$ cat src/rtl/nlms_weight_update.sv
// -----------------------------------------------------------------------------
// nlms_weight_update
//
// Serial NLMS weight-bank updater for the 32-tap adaptive filter core.
// On a start pulse the error sample and the tap snapshot are latched, then one
// tap per clock is updated as
//   w[k] <= sat(w[k] + ((e * x[k]) >>> MU_SHIFT))
// The weights live in registers here and are driven back to the filter.
//
// Ports:
//   clk          rising-edge clock
//   rstn         synchronous active-low reset
//   start        one-cycle pulse, e/x_flat valid, begin an update pass
//   e            signed error sample
//   x_flat       N_TAPS unsigned tap samples, x[k] = x_flat[k*X_WIDTH +: X_WIDTH]
//   clear        zero all weights and abort any pass
//   init_we      preload strobe (IDLE only)
//   init_addr    preload tap index
//   init_data    preload value
//   busy         high from the start-accept edge until back in IDLE
//   done         one-cycle pulse at the end of a pass
//   weight_flat  registered weights, w[k] = weight_flat[k*W_WIDTH +: W_WIDTH]
// -----------------------------------------------------------------------------
module nlms_weight_update #(
  parameter int N_TAPS   = 32,
  parameter int X_WIDTH  = 14,
  parameter int E_WIDTH  = 14,
  parameter int W_WIDTH  = 32,
  parameter int MU_SHIFT = 8
) (
  input  logic                               clk,
  input  logic                               rstn,
  input  logic                               start,
  input  logic signed [E_WIDTH-1:0]          e,
  input  logic        [N_TAPS*X_WIDTH-1:0]   x_flat,
  input  logic                               clear,
  input  logic                               init_we,
  input  logic        [4:0]                  init_addr,
  input  logic signed [W_WIDTH-1:0]          init_data,
  output logic                               busy,
  output logic                               done,
  output logic        [N_TAPS*W_WIDTH-1:0]   weight_flat
);

  localparam int CNT_W = (N_TAPS > 1) ? $clog2(N_TAPS) : 1;
  localparam int P_W   = E_WIDTH + X_WIDTH + 1;
  localparam int SUM_W = ((P_W > W_WIDTH) ? P_W : W_WIDTH) + 1;
  localparam logic [CNT_W-1:0] LAST_TAP = CNT_W'(N_TAPS - 1);

  typedef enum logic [1:0] {IDLE, UPDATE, DONE} state_t;

  state_t           state, state_d;
  logic [CNT_W-1:0] cnt;
  logic             busy_d, done_d;
  logic             accept, init_ok;

  logic signed [E_WIDTH-1:0] e_p0;
  logic        [X_WIDTH-1:0] x_p0 [N_TAPS];
  logic signed [W_WIDTH-1:0] w    [N_TAPS];

  logic        [X_WIDTH-1:0] x_cur;
  logic signed [P_W-1:0]     prod;
  logic signed [P_W-1:0]     step;
  logic signed [SUM_W-1:0]   sum;
  logic signed [W_WIDTH-1:0] w_next;

  // Clamp a wide sum into the weight range instead of letting it wrap.
  function automatic logic signed [W_WIDTH-1:0] sat_w(input logic signed [SUM_W-1:0] v);
    logic signed [SUM_W-1:0] hi, lo;
    hi = '0;
    hi[W_WIDTH-2:0] = '1;
    lo = ~hi;
    if (v > hi)      return hi[W_WIDTH-1:0];
    else if (v < lo) return lo[W_WIDTH-1:0];
    else             return v[W_WIDTH-1:0];
  endfunction

  // Start loses to clear; preload loses to both and only acts when idle.
  assign accept  = (state == IDLE) && start && !clear;
  assign init_ok = (state == IDLE) && init_we && !start && !clear &&
                   (int'(init_addr) < N_TAPS);

  // FSM state register, tap counter and registered status outputs.
  always_ff @(posedge clk) begin
    if (!rstn) begin
      state <= IDLE;
      cnt   <= '0;
      busy  <= 1'b0;
      done  <= 1'b0;
    end else begin
      state <= state_d;
      busy  <= busy_d;
      done  <= done_d;
      cnt   <= (state == UPDATE && state_d == UPDATE) ? cnt + CNT_W'(1) : '0;
    end
  end

  always_comb begin
    state_d = state;
    if (clear) begin
      state_d = IDLE;
    end else begin
      case (state)
        IDLE:    if (start) state_d = UPDATE;
        UPDATE:  if (cnt == LAST_TAP) state_d = DONE;
        DONE:    state_d = IDLE;
        default: state_d = IDLE;
      endcase
    end
  end

  // Status is derived from the next state so busy/done come straight from flops.
  always_comb begin
    busy_d = (state_d != IDLE);
    done_d = (state_d == DONE);
  end

  // Update stage: operands from the p0 latch, one tap selected by the counter.
  // x is zero-extended so the product stays signed at full precision.
  assign x_cur  = x_p0[cnt];
  assign prod   = P_W'(e_p0) * P_W'($signed({1'b0, x_cur}));
  assign step   = prod >>> MU_SHIFT;
  assign sum    = SUM_W'(step) + SUM_W'(w[cnt]);
  assign w_next = sat_w(sum);

  // Stage p0: operand latch at start-accept; weight bank writes.
  always_ff @(posedge clk) begin
    if (!rstn) begin
      e_p0 <= '0;
      for (int k = 0; k < N_TAPS; k++) begin
        x_p0[k] <= '0;
        w[k]    <= '0;
      end
    end else if (clear) begin
      for (int k = 0; k < N_TAPS; k++) w[k] <= '0;
    end else if (accept) begin
      e_p0 <= e;
      for (int k = 0; k < N_TAPS; k++) x_p0[k] <= x_flat[k*X_WIDTH +: X_WIDTH];
    end else if (init_ok) begin
      w[init_addr] <= init_data;
    end else if (state == UPDATE) begin
      w[cnt] <= w_next;
    end
  end

  for (genvar g = 0; g < N_TAPS; g++) begin : g_wout
    assign weight_flat[g*W_WIDTH +: W_WIDTH] = w[g];
  end

endmodule
$ cat config.mk
export PLATFORM = asap7
export DESIGN_NAME = nlms_weight_update
export DESIGN_NICKNAME = d
export VERILOG_FILES = /design/src/rtl/nlms_weight_update.sv
export SDC_FILE = /design/constraint.sdc
export NUM_CORES = 2
export LEC_CHECK = 0
export ABC_CLOCK_PERIOD_IN_PS = 2110
export BUFFER_PORTS_ARGS = -buffer_cell BUFx2_ASAP7_75t_R
export CAP_MARGIN = 20
export CORE_AREA = 1 1 50.8 51
export CORNER = TC
export CTS_BUF_LIST = BUFx16f_ASAP7_75t_R
export DETAILED_ROUTE_END_ITERATION = 16
export DIE_AREA = 0 0 51.8 52
export PLACE_DENSITY = 0.8
export SKIP_CTS_REPAIR_TIMING = 1
export SLEW_MARGIN = 40
export SYNTH_ARGS = -nofsm -noshare
export SYNTH_HDL_FRONTEND = slang
export SYNTH_SLANG_ARGS = --single-unit
$ cat constraint.sdc
# times in ps, capacitances in fF
create_clock -name clk -period 2110 [get_ports clk]
set_clock_uncertainty 5 [all_clocks]
set_input_delay 0 -clock clk [delete_from_list [all_inputs] [get_ports clk]]
set_output_delay 0 -clock clk [all_outputs]
set_load 1 [all_outputs]
# Yosys cells after proc, flatten, opt, wreduce, memory -nomap -nowiden
# Memory sizes are Yosys's and may differ from the RTL's. A register that Yosys moved wholly into a read port is not among the register bits.
# Index checks and enable logic that the tools add are counted.
[op_classes]
addsub = 2
mul = 1
magnitude_cmp = 2
n_eq_ne = 4
mux = 97
bitwise_logic = 65
reduce_logical = 14
[op_table]
columns = ["op", "n"]
rows = [
  ["$mux 32", 36],
  ["$mux 14", 32],
  ["$or 1x1->1", 64],
  ["$reduce_or 32->1", 2],
  ["$add 21x32->33", 1],
  ["$gt 33x32->1 const B", 1],
  ["$lt 33x32->1 const B", 1],
  ["$mul 14x15->29", 1],
  ["$mux 1", 21],
  ["$mux 5", 4],
  ["$logic_and 1x1->1", 6],
  ["$mux 2", 3],
  ["$add 5x1->5 const B", 1],
  ["$eq 5x5->1 const B", 1],
  ["$eq 2x1->1 const B", 2],
  ["$pmux 2 s2", 1],
  ["$reduce_and 2->1", 2],
  ["$eq 2x2->1 const B", 1],
  ["$logic_not 1->1", 2],
  ["$logic_not 2->1", 1],
  ["$reduce_bool 2->1", 1],
  ["$not 1->1", 1],
]
[word_totals]
reg_bits = 23
mem_bits_rw = 1472
in_bits = 504
out_inout_bits = 1026
wordCells = 192
memories = 2
[memory_table]
columns = ["name", "depth", "width", "read_ports", "rd_clocked_by_memory_dff", "write_ports", "line", "source"]
rows = [
  ["w", 32, 32, 33, 1, 32, "59", "logic signed [W_WIDTH-1:0] w [N_TAPS];"],
  ["x_p0", 32, 14, 1, 1, 32, "58", "logic [X_WIDTH-1:0] x_p0 [N_TAPS];"],
]

# Longest topological paths before layout
[logic_depth]
word_depth = 12
depth_mapped = 56
mapped_depth_nobuf = 38

# Worst setup path after synthesis
# Ideal clock, no wire load.
[synth_timing]
kind = "reg-to-reg"
start = "register cnt[0]"
end = "memory w[11][10]"
arrival_ps = 1789.3
t_required_ps = 2099.3
slack_ps = 310.0
path_stages_with_launch = 55
path_buffers = 18
path_cell_list = "DFFHQNx1 BUFx6f BUFx6f BUFx2 BUFx2 BUFx2 BUFx2 BUFx2 BUFx2 BUFx2 BUFx2 BUFx2 BUFx2 BUFx2 BUFx2 OA211x2 OR3x1 AO21x1 [19 not listed] OR3x1 OA21x2 OR2x2 AO21x1 OA211x2 XNOR2x2 XOR2x2 AND4x1 AND2x2 AND3x1 AOI221x1 OR3x1 BUFx3 BUFx3 MAJx2 AO21x2 BUFx4f AO21x2"
[synth_lines]
columns = ["element", "line", "source"]
rows = [
  ["start: declaration", "53", "logic [CNT_W-1:0] cnt;"],
  ["start signal: assignment", "94", "cnt <= (state == UPDATE && state_d == UPDATE) ? cnt + CNT_W'(1) : '0;"],
  ["end: declaration", "59", ""],
]

==> flow_summary.json <==
{
  "syn_area_per_cell_um2": 0.119,
  "tightest_slew_ps": 434,
  "crit_slowest_cell": "FAx1",
  "crit_type": "reg2reg",
  "maxCapViolCount": 0,
  "critPathMaxFanout": 47,
  "violations": "hold timing, slew limit",
  "crit_buf_inv": 8,
  "crit_path_end": "w[31][2]$_SDFFCE_PN0P_",
  "hpwl_um": 33800,
  "hold_class": "in2reg",
  "rows": 184,
  "dp_slack_ps": 371,
  "yosysSeqAreaShare": 0.363,
  "final_cell_mix": "BUFx2 (3843), INVx1 (1748), DFFHQNx1 (1489)",
  "nets": 14000,
  "start_util": 0.486,
  "fin_util": 0.604,
  "placed_area_mm2": 0.00128,
  "place_congestion": 0.663,
  "grt_pass1_wl_um": 61100,
  "grt_pass1_vias": 87400,
  "cp-start-kind": "flop",
  "finalPower_uw": 1790,
  "crit_path_frequent_cell": "FAx1",
  "viasPerCell": 8.99,
  "num_antenna_cells": 0,
  "setup_ws_ps": 288,
  "nFillCells": 10600,
  "yosys-top-cells-area": "DFFHQNx1 (36%), AND3x1 (9.0%), OA211x2 (7.1%), AO21x1 (6.8%), INVx1 (6.4%)",
  "finalSetupViolations": 0,
  "rsz0062_at_grt": "false",
  "grt_max_degree": 199,
  "dr.pass1.iters": 5,
  "worstHoldStart": "x_flat[264]",
  "synth_top_area_share": 0.363,
  "final.min_clock_period_ps": 1822,
  "postLayoutCellArea_mm2": 0.00149,
  "port_buffers": 1529,
  "cts_tree": "built",
  "power_density_mw_per_mm2": 1200,
  "leakagePower_uw": 1.60,
  "synth.distinct_cells": 46,
  "drive_gt1_frac": 0.421,
  "ant_nets": 0,
  "cts_buffers": 82,
  "max-vdd-ir-drop_mv": 0.867,
  "multi_input_area_um2": 615,
  "synth_warnings": 1,
  "crit_path_max_incr_delay_ps": 101,
  "r2r-end": "w[31][2]$_SDFFCE_PN0P_",
  "die_x_um": 51.8,
  "seq_area_um2": 436,
  "hold_viol_final": 163,
  "cts.sinks": 1494,
  "num_io_pins": 1530,
  "crit_path_end_kind": "flop",
  "grtUsageTotal": 0.191,
  "reg2reg_from": "cnt[1]$_SDFF_PN0_",
  "wirelength_um": 54700,
  "drc": 0,
  "drv_slew": 84,
  "cp_num_cells": 39,
  "crit_start": "cnt[1]$_SDFF_PN0_",
  "die_h_um": 52,
  "synthCells": 10100,
  "synth_nets": 10800,
  "fmax_mhz": 549,
  "clk_pin_slew_worst_paths_ps": 19,
  "status": "complete, but fails checks",
  "cts_buffer_depth": 3,
  "yosys_register_bits": 1494,
  "final_common_cell": "BUFx2",
  "worst-r2r-setup-slack_ps": 288,
  "area_delta_synth_final_pct": 24.5,
  "wire_per_inst_um": 3.94,
  "cp_top_family": "adder cells",
  "max_slew_margin": -0.357,
  "timing.final.crit_share": 0.863,
  "rr_worst_depth": 39,
  "cp.required_ps": 2196,
  "syn_area_mm2": 0.00120,
  "die_area_mm2": 0.00269,
  "fin_setup_tns_ps": 0,
  "overflow": 0,
  "clk-insertion-delay-late_ps": 111,
  "cts_root_buffer": "BUFx16f",
  "whs_ps": -36.5,
  "yosysTopAreaCell": "DFFHQNx1",
  "coreArea_mm2": 0.00247,
  "critical_path_arrival_ps": 1907,
  "vias": 125000,
  "dr.first_iter.drc_count": 4423,
  "ctsHtreeMaxLevel": 3
}
## routing by layer
metal	GRT usage	wire length, um
M7	0.000509	75
M2	0.387	13200
M5	0.0680	5360
M3	0.375	24800
M6	0.0000230	177
M4	0.111	11100
## flip-flops by register name (all words and copies together) (netlist names)
| name | flops |
|---|---|
| cnt | 5 |
| state | 1 |
| e_p0 | 14 |
| busy | 1 |
| w | 1024 |
| done | 1 |
| x_p0 | 448 |
## worst register-to-register path, delay by kind of cell, from the launching register on
kind | cells | stage delay (ps)
buf+inv | 8 | 350
xor+xnor | 2 | 107
fa+ha+maj | 8 | 461
flops | 1 | 81
simple gates | 9 | 370
compound gates | 12 | 436
## where the power goes
group | internal [uW] | switching [uW]
Sequential | 857 | 11.6
Clock | 308 | 344
Combinational | 133 | 138
Total | 1300 | 494
## cell usage after synthesis (all sizes together)
cell and number:
INV 1749, DFFHQN 1494, AND3 1229, AO21 1006, BUF 913, NAND2 793
OA211 728, OR3 501, AO22 467, AND2 194, FA 137, NOR2 115
OR2 113, XNOR2 104, OAI21 89, AO221 79, OA21 78, AO32 74
MAJ 59, XOR2 56, AND4 21, NAND3 21, AOI21 19, OR4 15
AOI221 14, OA31 13, AO211 9, NOR3 9, OR5 6, AO31 4
AOI211 4, AO33 3, OA22 2, OAI22 2, AND5 1, AOI22 1
## area by class of cell
cell class | count | area share
clock inverters | 65 | 0.00581
multi-input cells | 5966 | 0.412
flip-flops and latches | 1494 | 0.292
well taps | 461 | 0.00900
repair buffers | 4046 | 0.211
clock buffers | 89 | 0.0191
inverters | 1749 | 0.0514
## metrics by stage
step | hold WS (ps) | std cells
global placement | 18.6 | 11300
detailed placement | 18.8 | 11400
CTS | -115 | 11500
finish | -36.5 | 13900
floorplan | 2.09 | 10100
global route | -47.0 | 13900
## how the worst min path moves through the flow
stage	endpoint	slack [ps]	depth (start not counted)
floorplan	e_p0[0]$_SDFFE_PN0P_	2	1
global placement	x_p0[6][5]$_SDFFCE_PN0P_	19	2
detailed placement	x_p0[27][7]$_SDFFCE_PN0P_	19	2
CTS	x_p0[6][5]$_SDFFCE_PN0P_	-115	2
global route	x_p0[5][2]$_SDFFCE_PN0P_	-47	5
finish	x_p0[18][12]$_SDFFCE_PN0P_	-36	5
## cell families (layout without fill, tap and decap cells)
family | Yosys count | count (layout) | synth area share
AO/OA/AOI/OAI | 2592 | 2592 | 0.239
XOR/XNOR | 160 | 160 | 0.0214
adder cells (fa/ha/maj) | 196 | 196 | 0.0298
buffers and inverters | 2662 | 5949 | 0.124
flip-flops | 1494 | 1494 | 0.363
AND/OR/NAND/NOR | 3018 | 3018 | 0.223
Power figures use the tool's default switching activity.
